**src/rtl/fetch_unit.sv**
```systemverilog
// rtl/fetch_unit.sv - instruction fetch: PC generation, imem read, fetch queue; optional FETCH_PERF_EN perf counters
module fetch_unit #(
  parameter logic [15:0] RESET_PC    = 16'h0000,
  parameter int          QUEUE_DEPTH = 4,
  parameter int          CNT_W       = 3
) (
  input  logic             clk,
  input  logic             rst,
  input  logic             isbranchtaken,
  input  logic [15:0]      branchpc,
  output logic             imem_req,
  output logic [15:0]      imem_addr,
  input  logic [15:0]      imem_rdata,
  output logic             out_valid,
  input  logic             out_ready,
  output logic [15:0]      out_pc,
  output logic [15:0]      out_instr,
  output logic [CNT_W-1:0] queue_count
`ifdef FETCH_PERF_EN
  ,
  output logic [31:0]      perf_fetched,
  output logic [31:0]      perf_flushed
`endif
);

  localparam int               PTR_W      = $clog2(QUEUE_DEPTH);
  localparam logic [CNT_W:0]   OCC_LIMIT  = (CNT_W+1)'(QUEUE_DEPTH);
  localparam logic [CNT_W-1:0] FULL_COUNT = CNT_W'(QUEUE_DEPTH);

  logic [15:0]      r_pc;
  logic [15:0]      r_req_pc;
  logic             r_inflight;
  logic [15:0]      r_q_pc    [QUEUE_DEPTH];
  logic [15:0]      r_q_instr [QUEUE_DEPTH];
  logic [PTR_W-1:0] r_head;
  logic [PTR_W-1:0] r_tail;
  logic [CNT_W-1:0] r_count;

  logic [CNT_W:0]   w_occupancy;
  logic             w_issue;
  logic             w_push;
  logic             w_pop;
  logic             w_empty;

  // Entries held plus the one response still on its way; issuing only below
  // the depth guarantees every response has a slot when it lands.
  assign w_occupancy = {1'b0, r_count} + {{CNT_W{1'b0}}, r_inflight};
  assign w_issue     = !rst && !isbranchtaken && (w_occupancy < OCC_LIMIT);
  assign w_empty     = (r_count == '0);
  // A redirect discards the response arriving this cycle and empties the queue,
  // so neither push nor pop takes effect then.
  assign w_push      = r_inflight && !isbranchtaken;
  assign w_pop       = !w_empty && out_ready && !isbranchtaken;

  assign imem_req    = w_issue;
  assign imem_addr   = r_pc;
  assign out_valid   = !w_empty && !isbranchtaken;
  assign out_pc      = w_empty ? 16'h0000 : r_q_pc[r_head];
  assign out_instr   = w_empty ? 16'h0000 : r_q_instr[r_head];
  assign queue_count = r_count;

  // PC advance, redirect, and tracking of the single outstanding request
  always_ff @(posedge clk) begin
    if (rst) begin
      r_pc       <= RESET_PC;
      r_req_pc   <= 16'h0000;
      r_inflight <= 1'b0;
    end else if (isbranchtaken) begin
      r_pc       <= branchpc;
      r_inflight <= 1'b0;
    end else begin
      r_inflight <= w_issue;
      if (w_issue) begin
        r_pc     <= r_pc + 16'h0001;
        r_req_pc <= r_pc;
      end
    end
  end

  // Queue pointers and occupancy; pointers wrap naturally at the power-of-2 depth
  always_ff @(posedge clk) begin
    if (rst || isbranchtaken) begin
      r_head  <= '0;
      r_tail  <= '0;
      r_count <= '0;
    end else begin
      if (w_push) r_tail <= r_tail + 1'b1;
      if (w_pop)  r_head <= r_head + 1'b1;
      case ({w_push, w_pop})
        2'b10:   r_count <= r_count + 1'b1;
        2'b01:   r_count <= r_count - 1'b1;
        default: r_count <= r_count;
      endcase
    end
  end

  // Queue storage; contents are only visible through the head when non-empty
  always_ff @(posedge clk) begin
    if (!rst && w_push) begin
      r_q_pc[r_tail]    <= r_req_pc;
      r_q_instr[r_tail] <= imem_rdata;
    end
  end

  a_no_overflow: assert property (@(posedge clk) disable iff (rst)
    w_push |-> (r_count != FULL_COUNT));

`ifdef FETCH_PERF_EN
  logic [32:0] w_fetched_sum;
  logic [32:0] w_flushed_sum;

  assign w_fetched_sum = {1'b0, perf_fetched} + 33'(w_push);
  assign w_flushed_sum = {1'b0, perf_flushed} + 33'(w_occupancy);

  // Saturating counts of pushed instructions and of work discarded by redirects
  always_ff @(posedge clk) begin
    if (rst) begin
      perf_fetched <= 32'h0000_0000;
      perf_flushed <= 32'h0000_0000;
    end else begin
      if (w_push)
        perf_fetched <= w_fetched_sum[32] ? 32'hFFFF_FFFF : w_fetched_sum[31:0];
      if (isbranchtaken)
        perf_flushed <= w_flushed_sum[32] ? 32'hFFFF_FFFF : w_flushed_sum[31:0];
    end
  end
`else
  // No performance counters in this build.
`endif

endmodule

```
**config.mk**
```make
export PLATFORM = ihp-sg13g2
export DESIGN_NAME = fetch_unit
export DESIGN_NICKNAME = d
export VERILOG_FILES = /design/src/rtl/fetch_unit.sv
export SDC_FILE = /design/constraint.sdc
export NUM_CORES = 1
export LEC_CHECK = 0
export ABC_AREA = 1
export BUFFER_PORTS_ARGS = -buffer_cell sg13g2_buf_2
export CORE_AREA = 18 18 131 246
export DETAILED_ROUTE_END_ITERATION = 6
export DIE_AREA = 0 0 149 264
export HOLD_SLACK_MARGIN = 0.1
export PLACE_DENSITY_LB_ADDON = 0.2
export SLEW_MARGIN = 0
export SYNTH_ARGS = -nofsm -noshare
export SYNTH_HDL_FRONTEND = slang
export SYNTH_SLANG_ARGS = --single-unit
```
**constraint.sdc**
```tcl
create_clock -name clk -period 1.9 [get_ports clk]
set_input_delay 0.38 -clock clk [delete_from_list [all_inputs] [get_ports clk]]
set_output_delay 0.38 -clock clk [all_outputs]
set_load 0.03 [all_outputs]
```
### Yosys cells after proc, flatten, opt, wreduce, memory -nomap -nowiden

Memories as Yosys holds them, arrays and structs flattened. A register that Yosys moved wholly into a read port is not among the register bits.
Index checks and enable logic that the tools add are counted.

| word-level totals | value |
|---|---|
| bits in writable memories | 128 |
| memories kept | 2 |
| output and inout port bits | 53 |
| flip-flop bits (word level) | 40 |
| input port bits | 36 |
| word-level logic and storage cells | 45 |

| cells by class | value |
|---|---|
| bitwise logic cells | 1 |
| multiplexer cells | 11 |
| $add $sub $neg | 6 |
| reduce and logical (&&, ||, !) cells | 16 |
| equal/unequal tests | 2 |
| $lt $le $gt $ge | 1 |

Memory list:

| name | depth | width | read ports | clocked after memory_dff | wr ports | line | text |
|---|---|---|---|---|---|---|---|
| r_q_instr | 4 | 16 | 1 | 1 | 1 | 34 | `logic [15:0] r_q_instr [QUEUE_DEPTH];` |
| r_q_pc | 4 | 16 | 1 | 1 | 1 | 33 | `logic [15:0] r_q_pc [QUEUE_DEPTH];` |

Operators by type and width:

| cell | count |
|---|---|
| 16-bit two-way mux | 4 |
| 16-bit by 1-bit adder with 16-bit output (second input constant) | 1 |
| 2-bit two-way mux | 4 |
| 1-bit logical AND | 7 |
| 3-bit one-hot mux with 2 select lines | 1 |
| 2-bit by 1-bit adder with 2-bit output (second input constant) | 2 |
| 3-bit by 1-bit adder with 4-bit output | 1 |
| 4-bit by 3-bit < comparator with 1-bit output (second input constant) | 1 |
| 2-bit nonzero test | 2 |
| 3-bit by 1-bit adder with 3-bit output (second input constant) | 1 |
| 1-bit zero test | 3 |
| 3-bit zero test | 1 |
| 3-bit by 1-bit subtractor with 3-bit output (second input constant) | 1 |
| 2-bit by 1-bit == test with 1-bit output (second input constant) | 1 |
| 2-bit == test (second input constant) | 1 |
| 1-bit two-way mux | 2 |
| 2-bit AND reduction | 1 |
| 2-bit OR reduction | 1 |
| 1-bit logical OR | 1 |
| 1-bit inverter | 1 |

### Longest topological paths before layout

Gate-level depths: netlist of run 1.

| logic depth | value |
|---|---|
| depth after elaboration | 6 |
| gate-level depth with buffers | 12 |
| depth with buffers taken out | 10 |

### Worst setup path after synthesis of run 1

No wires, ideal clock.

| path | value |
|---|---|
| path kind | in2out |
| from | input isbranchtaken |
| to | output imem_req |
| path slack | 0.237 ns |
| path buffers | 3 |
| required time | 1.520 ns |
| stages on the path | 8 |
| data arrival time | 1.283 ns |
| cells stage by stage | buf_2 > nor2_1 > inv_1 > nor2_1 > nand2_1 > buf_1 > inv_2 > buf_1 |

| between the ends | value |
|---|---|
| word-level cells in the longest chain between the ends | 3 |

Ends and longest elaborated chain:

| element | line | text |
|---|---|---|
| start, declared | 9 | `input logic isbranchtaken,` |
| 1-bit zero test | 48 | `assign w_issue = !rst && !isbranchtaken && (w_occupancy < OCC_LIMIT);` |
| 1-bit logical AND (2 in a row) | 48 |  |
| end, declared | 11 | `output logic imem_req,` |

Every way passes these cells.

==> flow_metrics.py, run 1 <==
metrics = {
    "detailed_routing": {
        "dr.first_iter.drc_count": 392,
        "drtPass1Iterations": 4,
        "num_vias": 7044,
        "routed_wl_mm": 27.2,
        "metal4_length_um": 795,
        "wire_per_inst_um": 21.2,
        "viasPerCell": 5.49,
        "wl_metal2_mm": 14.5,
        "ant_nets": 0,
        "drc": 0,
        "wl_metal3_mm": 11.9,
    },
    "sta": {
        "setup_violations": 0,
        "clock_skew_ps": 9.33,
        "hold_slack_ps": 204,
        "hold_viol_final": 0,
        "drv_slew": 0,
        "grt_setup_unrepaired": "yes",
        "fmax_mhz": 552,
        "fin_crit_sh_pct": 95.4,
        "max_slew.worst_pin.slew_ps": 262,
        "maxSlewHeadroom_pct": 89.6,
        "drv_fanout": 1,
        "fin_crit_ps": 1810,
    },
    "global_routing": {
        "grt_max_degree": 17,
        "overflow": 0,
        "track_usage_pct": 9.73,
        "antenna_found_initial": 0,
        "grt_pass1_vias": 7232,
        "grt_pass1_wl_mm": 44.5,
    },
    "run_status": {
        "violations": "max-fanout violations",
        "outcome": "complete, but fails checks",
    },
    "clock_network": {
        "clk_latency_ps": 370,
        "tritoncts": "done",
        "clock-sinks": 170,
        "numCtsBuffers": 49,
        "cts_root_buffer": "buf_8",
        "htreeDepth": 5,
        "hold_buffers": 0,
        "clkTransAtPathRegs_ps": 30,
        "cts.path.max_buffers": 3,
    },
    "floorplan": {
        "rows": 60,
        "die_w_um": 149,
        "initial_utilization_pct": 57.0,
        "ios": 89,
        "num_tap_cells": 0,
        "fp.coreArea_um2": 25500,
        "fp.dieH_um": 264,
        "die_area_um2": 39300,
    },
    "cells_and_area": {
        "layout.nets": 1312,
        "drive_above_1_share_pct": 13.2,
        "area_growth_pct": 27.4,
        "mostFrequentLayoutCells": "dfrbpq_1 (170), tiehi (170), o21ai_1 (147)",
        "diodes": 0,
        "final_area_um2": 18500,
        "fillCellCount": 1133,
        "post-route-util_pct": 72.6,
    },
    "setup_path": {
        "cp.arrival_ps": 1430,
        "cp-end-kind": "output pin",
        "path_max_fanout": 7,
        "r2r_start": "imem_addr[0]$_SDFFE_PP0P_",
        "rr_worst_depth": 12,
        "cp_cell_sequence": "inv_2, buf_1, buf_2, a21oi_1, o21ai_1, a21oi_1, buf_2",
        "cp-start-kind": "flip-flop",
        "worst_ep_required_time_ps": 1520,
        "cp_slowest_cell": "dfrbpq_1",
        "critical_path_class": "flip-flop to output pin",
        "r2r_slack_ps": 170,
        "r2r_end": "imem_addr[13]$_SDFFE_PP0P_",
        "critPathMaxStageDelay_ps": 240,
    },
    "pwr": {
        "p_leak_nw": 558,
        "p_per_area_nw_per_um2": 505,
        "ir_drop_mv": 8.22,
    },
    "logic_synthesis": {
        "postSynthAreaPerCell_um2": 15.8,
        "synth.distinct_cells": 24,
        "synth_area_um2": 14500,
        "synthCells": 922,
        "yosys_warnings": 1,
        "seq_area_frac_synth_pct": 57.3,
        "synth_ff_type": "dfrbpq_1",
        "synth_seq_cells": 170,
    },
    "placement": {
        "placed_area_um2": 16900,
        "place.gp.congestion": 0.546,
        "io_buffer_count": 88,
        "hpwl_mm": 20.4,
    },
    "hold_path": {
        "hp-class": "input port to flip-flop",
        "min_to": "imem_addr[0]$_SDFFE_PP0P_",
        "hold_depth": 3,
        "min_from": "branchpc[0]",
    },
    "run": {
        "max-cap-violations": 0,
    },
}
==> report_power, final <==
group / internal, mW / switching (mW)
Sequential: 5.12 / 0.0773
Clock: 2.51 / 1.14
Combinational: 0.192 / 0.295
==> per-layer routing <==
metal	track usage (%)	vias to the layer above	share of wire (%)
Metal1	-	3753	-
Metal3	15.2	153	44
Metal4	0.0346	4	2.9
Metal2	24.6	3134	53
Metal5	0	-	0.029
==> final cells by class <==
class,instances,area (µm²),share of cell area (%)
inverter,90,495,2.68
multi-input combinational,598,5240,28.3
clock buffer,49,1500,8.13
clock inverter,10,54.4,0.294
tie,170,1230,6.67
timing repair buffer,197,1650,8.89
sequential,170,8330,45.0
==> cells in the mapped netlist, types with 5 or more instances <==
| library cell | instances | area share [%] |
|---|---|---|
| a22oi_1 | 14 | 1.0 |
| nand3_1 | 48 | 3.0 |
| nor2_1 | 49 | 2.4 |
| dfrbpq_1 | 170 | 57 |
| inv_1 | 89 | 3.3 |
| nand2b_1 | 72 | 4.5 |
| o21ai_1 | 147 | 9.2 |
| a21oi_1 | 130 | 8.1 |
| buf_1 | 60 | 3.0 |
| nand2_1 | 114 | 5.7 |
| nor3_1 | 5 | 0.31 |
==> critical path: cells and delay by family (launching register included) <==
| family | cells | cell delay (ps) |
|---|---|---|
| compound gates | 3 | 270 |
| flops | 1 | 240 |
| buf+inv | 4 | 540 |
==> metrics by stage <==
step	worst slack, ps	TNS [ps]	std cells	total power, mW
after global placement	160	0	1222	5.69
final	87.4	0	1284	9.34
after global routing	-17.5	-34.1	1284	9.60
after floorplan	237	0	1091	5.55
after detailed placement	73.1	0	1222	5.71
after CTS	8.68	0	1281	9.35
==> how the worst max path moves through the flow <==
| stage | start | end | slack (ps) | cells past startpoint |
|---|---|---|---|---|
| floorplan | isbranchtaken | imem_req | 240 | 8 |
| global placement | imem_addr[0]$_SDFFE_PP0P_ | imem_addr[14]$_SDFFE_PP0P_ | 160 | 10 |
| detailed placement | imem_addr[0]$_SDFFE_PP0P_ | imem_addr[13]$_SDFFE_PP0P_ | 70 | 11 |
| CTS | flip-flop | out_pc[5] | 9 | 7 |
| global route | flip-flop | out_pc[8] | -20 | 7 |
| finish | flip-flop | out_instr[2] | 90 | 7 |
==> what timing repair did <==
action	CTS	global route
resized for setup	2	11
endpoints found under the setup margin	9	29
setup buffers	0	3
hold endpoints to repair	0	0
pin swaps	0	2
==> kinds of logic after synthesis <==
| kind of cell | Yosys count | synth area share, % |
|---|---|---|
| buffers and inverters | 153 | 6.57 |
| AND/OR/NAND/NOR | 299 | 16.9 |
| flip-flops | 170 | 57.3 |
| XOR/XNOR | 4 | 0.400 |
| AO/OA/AOI/OAI | 295 | 18.7 |
| other | 1 | 0.0500 |
==> sequential cells by signal, summed over array words and instances, names as in the netlist, named ones only <==
signal / flops
queue_count: 3
r_q_instr: 64
imem_addr: 16
r_tail: 2
r_inflight: 1
r_q_pc: 64
r_req_pc: 16
r_head: 2
(Power assumes the default switching activity.)
==> run 2, diff against run 1 <==
--- a/config.mk
+++ b/config.mk
@@ -7,11 +7,11 @@
 export LEC_CHECK = 0
 export ABC_AREA = 1
 export BUFFER_PORTS_ARGS = -buffer_cell sg13g2_buf_2
-export CORE_AREA = 18 18 131 246
+export CORE_AREA = 18 18 134 252
 export DETAILED_ROUTE_END_ITERATION = 6
-export DIE_AREA = 0 0 149 264
+export DIE_AREA = 0 0 152 270
 export HOLD_SLACK_MARGIN = 0.1
-export PLACE_DENSITY_LB_ADDON = 0.2
+export PLACE_DENSITY_LB_ADDON = 0.05
 export SLEW_MARGIN = 0
 export SYNTH_ARGS = -nofsm -noshare
 export SYNTH_HDL_FRONTEND = slang
==> run 2 against run 1 <==
Effect of this change:
- first-iteration DRC count is 22% lower
- the run still ends with max-fanout violations unresolved
- combinational power about the same
- sequential power hardly changed
- critical path type unchanged
- worst setup slack gained 32 ps
- flip-flop and latch count is the same
- register-to-register slack improved by 100 ps
- clock power rose by 1%
- cell area increased by 0.21%
- final cell count did not move
- hold slack better by 6.6 ps
==> flow_metrics.py, run 2 (synthesized netlist as in run 1, its figures left out) <==
metrics = {
    "detailed_routing": {
        "wl_metal3_mm": 10.8,
        "routed_wl_mm": 26.9,
        "dr.first_iter.drc_count": 304,
        "drc": 0,
        "wire_per_inst_um": 21.0,
        "drtPass1Iterations": 5,
        "wl_metal2_mm": 15.4,
        "ant_nets": 0,
        "metal4_length_um": 728,
        "viasPerCell": 5.36,
        "num_vias": 6878,
    },
    "floorplan": {
        "ios": 89,
        "fp.coreArea_um2": 26700,
        "fp.dieH_um": 270,
        "die_w_um": 152,
        "die_area_um2": 41000,
        "num_tap_cells": 0,
        "rows": 61,
        "initial_utilization_pct": 54.5,
    },
    "clock_network": {
        "cts_root_buffer": "buf_8",
        "numCtsBuffers": 49,
        "htreeDepth": 5,
        "cts.path.max_buffers": 3,
        "hold_buffers": 0,
        "tritoncts": "done",
        "clkTransAtPathRegs_ps": 30,
        "clk_latency_ps": 380,
        "clock-sinks": 170,
    },
    "sta": {
        "fin_crit_ps": 1780,
        "fin_crit_sh_pct": 93.7,
        "clock_skew_ps": 11.3,
        "hold_viol_final": 0,
        "grt_setup_unrepaired": "no",
        "layout_setup_ws_ps": 120,
        "drv_slew": 0,
        "drv_fanout": 1,
        "setup_violations": 0,
        "fmax_mhz": 562,
        "maxSlewHeadroom_pct": 87.3,
        "max_slew.worst_pin.slew_ps": 319,
        "hold_slack_ps": 211,
        "final.setup.tns_ps": 0,
    },
    "setup_path": {
        "crit_family": "buffers and inverters",
        "cp_slowest_cell": "dfrbpq_2",
        "critical_path_class": "flip-flop to output pin",
        "crit_buf_inv": 4,
        "critPathMaxStageDelay_ps": 240,
        "cp-start-kind": "flip-flop",
        "cp.arrival_ps": 1400,
        "cp-end-kind": "output pin",
        "worst_ep_required_time_ps": 1520,
        "path_max_fanout": 8,
        "cp_cell_sequence": "inv_2, buf_2, buf_1, a21oi_1, o21ai_1, a21oi_1, buf_2",
    },
    "placement": {
        "pre_cts_slack_ps": 193,
        "placed_area_um2": 16900,
        "hpwl_mm": 20.3,
        "io_buffer_count": 88,
        "place.gp.congestion": 0.513,
    },
    "global_routing": {
        "grt_pass1_wl_mm": 42.8,
        "track_usage_pct": 9.01,
        "overflow": 0,
        "grt_pass1_vias": 6780,
        "antenna_found_initial": 0,
        "grt_max_degree": 17,
    },
    "pwr": {
        "clock_power_share_pct": 39.4,
        "switching_power_mw": 1.54,
        "p_sw_share_pct": 16.4,
        "combPwrFrac_pct": 5.2,
        "ir_drop_mv": 21.9,
        "p_seq_share_pct": 55.4,
        "p_int_mw": 7.83,
        "p_leak_nw": 604,
        "p_per_area_nw_per_um2": 505,
    },
    "cells_and_area": {
        "drive_above_1_share_pct": 13.3,
        "area_growth_pct": 27.6,
        "diodes": 0,
        "layout.nets": 1312,
        "mostFrequentLayoutCells": "tiehi (170), dfrbpq_1 (169), o21ai_1 (147)",
        "largest_registers": "r_q_instr: 64 flops, r_q_pc: 64 flops",
        "mostFrequentLayoutCell": "tiehi",
        "final_area_um2": 18500,
    },
    "hold_path": {
        "hp-class": "input port to flip-flop",
    },
    "run_status": {
        "outcome": "complete, but fails checks",
        "violations": "max-fanout violations",
    },
    "run": {
        "max-cap-violations": 0,
    },
}
==> run 2: power by group through the flow <==
stage / clock [mW] / sequential [mW] / combinational [mW]
after floorplan: 0 / 5.23 / 0.324
after global placement: 0 / 5.23 / 0.464
after detailed placement: 0 / 5.23 / 0.476
after CTS: 3.72 / 5.19 / 0.479
after global routing: 3.89 / 5.21 / 0.548
final: 3.69 / 5.19 / 0.486
==> run 2: final timing paths <==
| check | startpoint | to | slack (ps) | cells after the start |
|---|---|---|---|---|
| min reg2reg | r_q_instr[0][6]$_DFFE_PP_ | r_q_instr[0][6]$_DFFE_PP_ | 280 | 2 |
| max reg2reg | imem_addr[0]$_SDFFE_PP0P_ | imem_addr[13]$_SDFFE_PP0P_ | 270 | 11 |
| min | branchpc[0] | imem_addr[0]$_SDFFE_PP0P_ | 210 | 3 |
| max | flip-flop | out_instr[3] | 120 | 7 |
==> run 2: layer usage <==
layer / vias to the layer above / track usage [%] / share of wire (%)
Metal1: 3749 / - / -
Metal2: 3026 / 25.3 / 57
Metal3: 103 / 12.4 / 40
Metal4: 0 / 0 / 2.7
Metal5: - / 0 / 0
==> run 2: cell type report <==
class                           instances  area (µm²)
Clock inverter                         10        54.4
Clock buffer                           49        1500
Inverter                               90         494
Multi-Input combinational cell        598        5240
Fill cell                            1349        8130
Timing Repair Buffer                  197        1690
Tie cell                              170        1230
Sequential cell                       170        8330
==> run 2: timing repair <==
action,in CTS,in global routing
pin swaps,0,1
setup endpoints to repair,29,18
resized for setup,4,9
setup buffers,0,2
==> run 2: through the flow <==
stage	std cells	power (mW)	utilization [%]
after global routing	1284	9.64	69.5
final	1284	9.36	69.5
after floorplan	1091	5.55	-
after global placement	1223	5.69	63.5
after detailed placement	1223	5.71	63.5
after CTS	1282	9.39	69.3
==> run 2: worst reg2reg max path, stage by stage (launching register included) <==
cell      delay, ps
dfrbpq_1        250
nand2_2         100
nor3_2          110
nand4_1         200
nor3_2          180
nand4_1         210
buf_1           150
nor2_1           60
inv_1            50
nand2_1          40
nand3_1          70
a21oi_1          70
==> run 3, diff against run 2 <==
--- a/config.mk
+++ b/config.mk
@@ -8,10 +8,12 @@
 export ABC_AREA = 1
 export BUFFER_PORTS_ARGS = -buffer_cell sg13g2_buf_2
 export CORE_AREA = 18 18 134 252
+export CTS_CLUSTER_DIAMETER = 120
 export DETAILED_ROUTE_END_ITERATION = 6
 export DIE_AREA = 0 0 152 270
 export HOLD_SLACK_MARGIN = 0.1
 export PLACE_DENSITY_LB_ADDON = 0.05
+export SETUP_SLACK_MARGIN = 0.2
 export SLEW_MARGIN = 0
 export SYNTH_ARGS = -nofsm -noshare
 export SYNTH_HDL_FRONTEND = slang
==> run 3 against run 2 <==
Effect of this change:
- highest routed layer unchanged
- core utilization is 1.4 points higher
- the flow still finishes with violations (max-fanout violations)
- sequential share of layout area is 0.88 points lower
- clock skew hardly changed
==> flow_metrics.py, run 3 (synthesized netlist as in run 1, its figures left out) <==
metrics = {
    "floorplan": {
        "die_w_um": 152,
        "rows": 61,
        "num_tap_cells": 0,
        "die_area_um2": 41000,
        "ios": 89,
        "fp.dieH_um": 270,
        "initial_utilization_pct": 54.5,
        "fp.coreArea_um2": 26700,
    },
    "pwr": {
        "p_leak_nw": 590,
        "p_per_area_nw_per_um2": 496,
        "ir_drop_mv": 9.34,
        "combPwrFrac_pct": 5.4,
        "p_sw_share_pct": 16.5,
        "switching_power_mw": 1.54,
        "clock_power_share_pct": 39.3,
        "p_seq_share_pct": 55.3,
        "p_int_mw": 7.84,
    },
    "run": {
        "max-cap-violations": 0,
    },
    "cells_and_area": {
        "diodes": 0,
        "fillCellCount": 1309,
        "area_growth_pct": 30.3,
        "drive_above_1_share_pct": 16.3,
        "largest_registers": "r_q_instr: 64 flops, r_q_pc: 64 flops",
        "mostFrequentLayoutCell": "tiehi",
        "layout.nets": 1321,
        "mostFrequentLayoutCells": "tiehi (170), dfrbpq_1 (165), o21ai_1 (147)",
    },
    "detailed_routing": {
        "metal4_length_um": 690,
        "drtPass1Iterations": 5,
        "drc": 0,
        "wl_metal3_mm": 10.8,
        "dr.first_iter.drc_count": 335,
        "wl_metal2_mm": 15.8,
        "num_vias": 6961,
        "viasPerCell": 5.38,
        "ant_nets": 0,
        "routed_wl_mm": 27.3,
        "wire_per_inst_um": 21.1,
    },
    "sta": {
        "hold_viol_final": 0,
        "grt_setup_unrepaired": "yes",
        "drv_slew": 0,
        "layout_setup_ws_ps": 290,
        "max_slew.worst_pin.slew_ps": 320,
        "setup_violations": 0,
        "fin_crit_sh_pct": 84.7,
        "fin_crit_ps": 1610,
        "final.setup.tns_ps": 0,
        "drv_fanout": 1,
        "clock_skew_ps": 11.7,
        "fmax_mhz": 621,
        "maxSlewHeadroom_pct": 87.2,
    },
    "run_status": {
        "outcome": "complete, but fails checks",
        "violations": "max-fanout violations",
    },
    "setup_path": {
        "cpMostUsedCell": "buf_4",
        "cp_slowest_cell": "dfrbpq_2",
        "cp-end-kind": "output pin",
        "path_max_fanout": 8,
        "cp-start-kind": "flip-flop",
        "cp_cell_sequence": "inv_4, buf_2, buf_4, a21oi_1, o21ai_1, a21oi_2, buf_4",
        "crit_buf_inv": 4,
        "cp.arrival_ps": 1230,
        "crit_family": "buffers and inverters",
        "worst_ep_required_time_ps": 1520,
        "critPathMaxStageDelay_ps": 230,
        "critical_path_class": "flip-flop to output pin",
    },
    "placement": {
        "place.gp.congestion": 0.513,
        "pre_cts_slack_ps": 193,
        "io_buffer_count": 88,
        "hpwl_mm": 20.3,
    },
    "clock_network": {
        "htreeDepth": 5,
        "clock-sinks": 170,
        "cts.path.max_buffers": 3,
        "tritoncts": "done",
        "numCtsBuffers": 49,
        "clkTransAtPathRegs_ps": 30,
        "clk_latency_ps": 380,
        "cts_root_buffer": "buf_8",
    },
    "hold_path": {
        "hp-class": "input port to flip-flop",
    },
    "global_routing": {
        "grt_pass1_vias": 6813,
        "grt_max_degree": 17,
        "track_usage_pct": 9.06,
        "overflow": 0,
        "grt_pass1_wl_mm": 43.0,
        "antenna_found_initial": 0,
    },
}
==> run 3: changes by cell type in the layout (fill, tap and decap cells not counted), moves of 5 or more <==
cell / change
a21oi_1: -10
buf_2: -5
buf_1: -13
a21oi_2: +10
buf_8: +6
buf_4: +21
==> run 3: layer usage <==
layer   up-vias  track usage (%)  share of wire, %
Metal5        -                0                 0
Metal4        0                0               2.5
Metal3      121             12.4                40
Metal2     3075             25.4                58
Metal1     3765                -                 -
==> run 3: area by class of cell <==
cell class	count	area, µm²	share of cell area, %
Sequential cell	170	8340	44.0
Multi-Input combinational cell	598	5300	28.0
Timing Repair Buffer	206	1990	10.5
Clock buffer	49	1500	7.95
Tie cell	170	1230	6.52
Inverter	90	504	2.66
Clock inverter	10	54.4	0.288
==> run 3: timing repair <==
action                                  CTS  global route
setup buffers                             4             7
endpoints found under the setup margin   34            37
gates resized for setup                  31            54
hold buffers                              0             0
pin swaps                                 1            10
cloned                                    0             0
==> run 3: power groups by stage <==
stage          combinational [mW]  sequential, mW  clock, mW
4_1_cts                     0.486            5.19       3.72
5_1_grt                     0.564            5.21       3.89
3_5_place_dp                0.476            5.23          0
3_3_place_gp                0.464            5.23          0
6_report                    0.503            5.19       3.69
2_1_floorplan               0.324            5.23          0
==> run 3: worst paths after layout <==
kind	from	end	slack [ps]	depth (start not counted)
max	flip-flop	out_pc[2]	290	7
min	branchpc[0]	imem_addr[0]$_SDFFE_PP0P_	200	3
max reg2reg	imem_addr[1]$_SDFFE_PP0P_	imem_addr[13]$_SDFFE_PP0P_	340	13
min reg2reg	r_q_instr[0][10]$_DFFE_PP_	r_q_instr[0][10]$_DFFE_PP_	280	2
==> run 3: metrics by stage <==
stage / total power [mW] / cell area [µm²] / hold WS [ps] / util, % / instances
floorplan: 5.55 / 15800 / 266 / - / 1091
finish: 9.38 / 18900 / 203 / 71.0 / 1293
CTS: 9.40 / 18600 / 187 / 69.8 / 1286
global route: 9.66 / 18900 / 186 / 71.0 / 1293
global placement: 5.69 / 16900 / 275 / 63.5 / 1223
detailed placement: 5.71 / 16900 / 279 / 63.5 / 1223
==> run 3: worst min-delay path, delay by kind of cell <==
kind	cells	cell delay (ps)
compound gates	1	60
simple gates	1	40
buf+inv	1	60
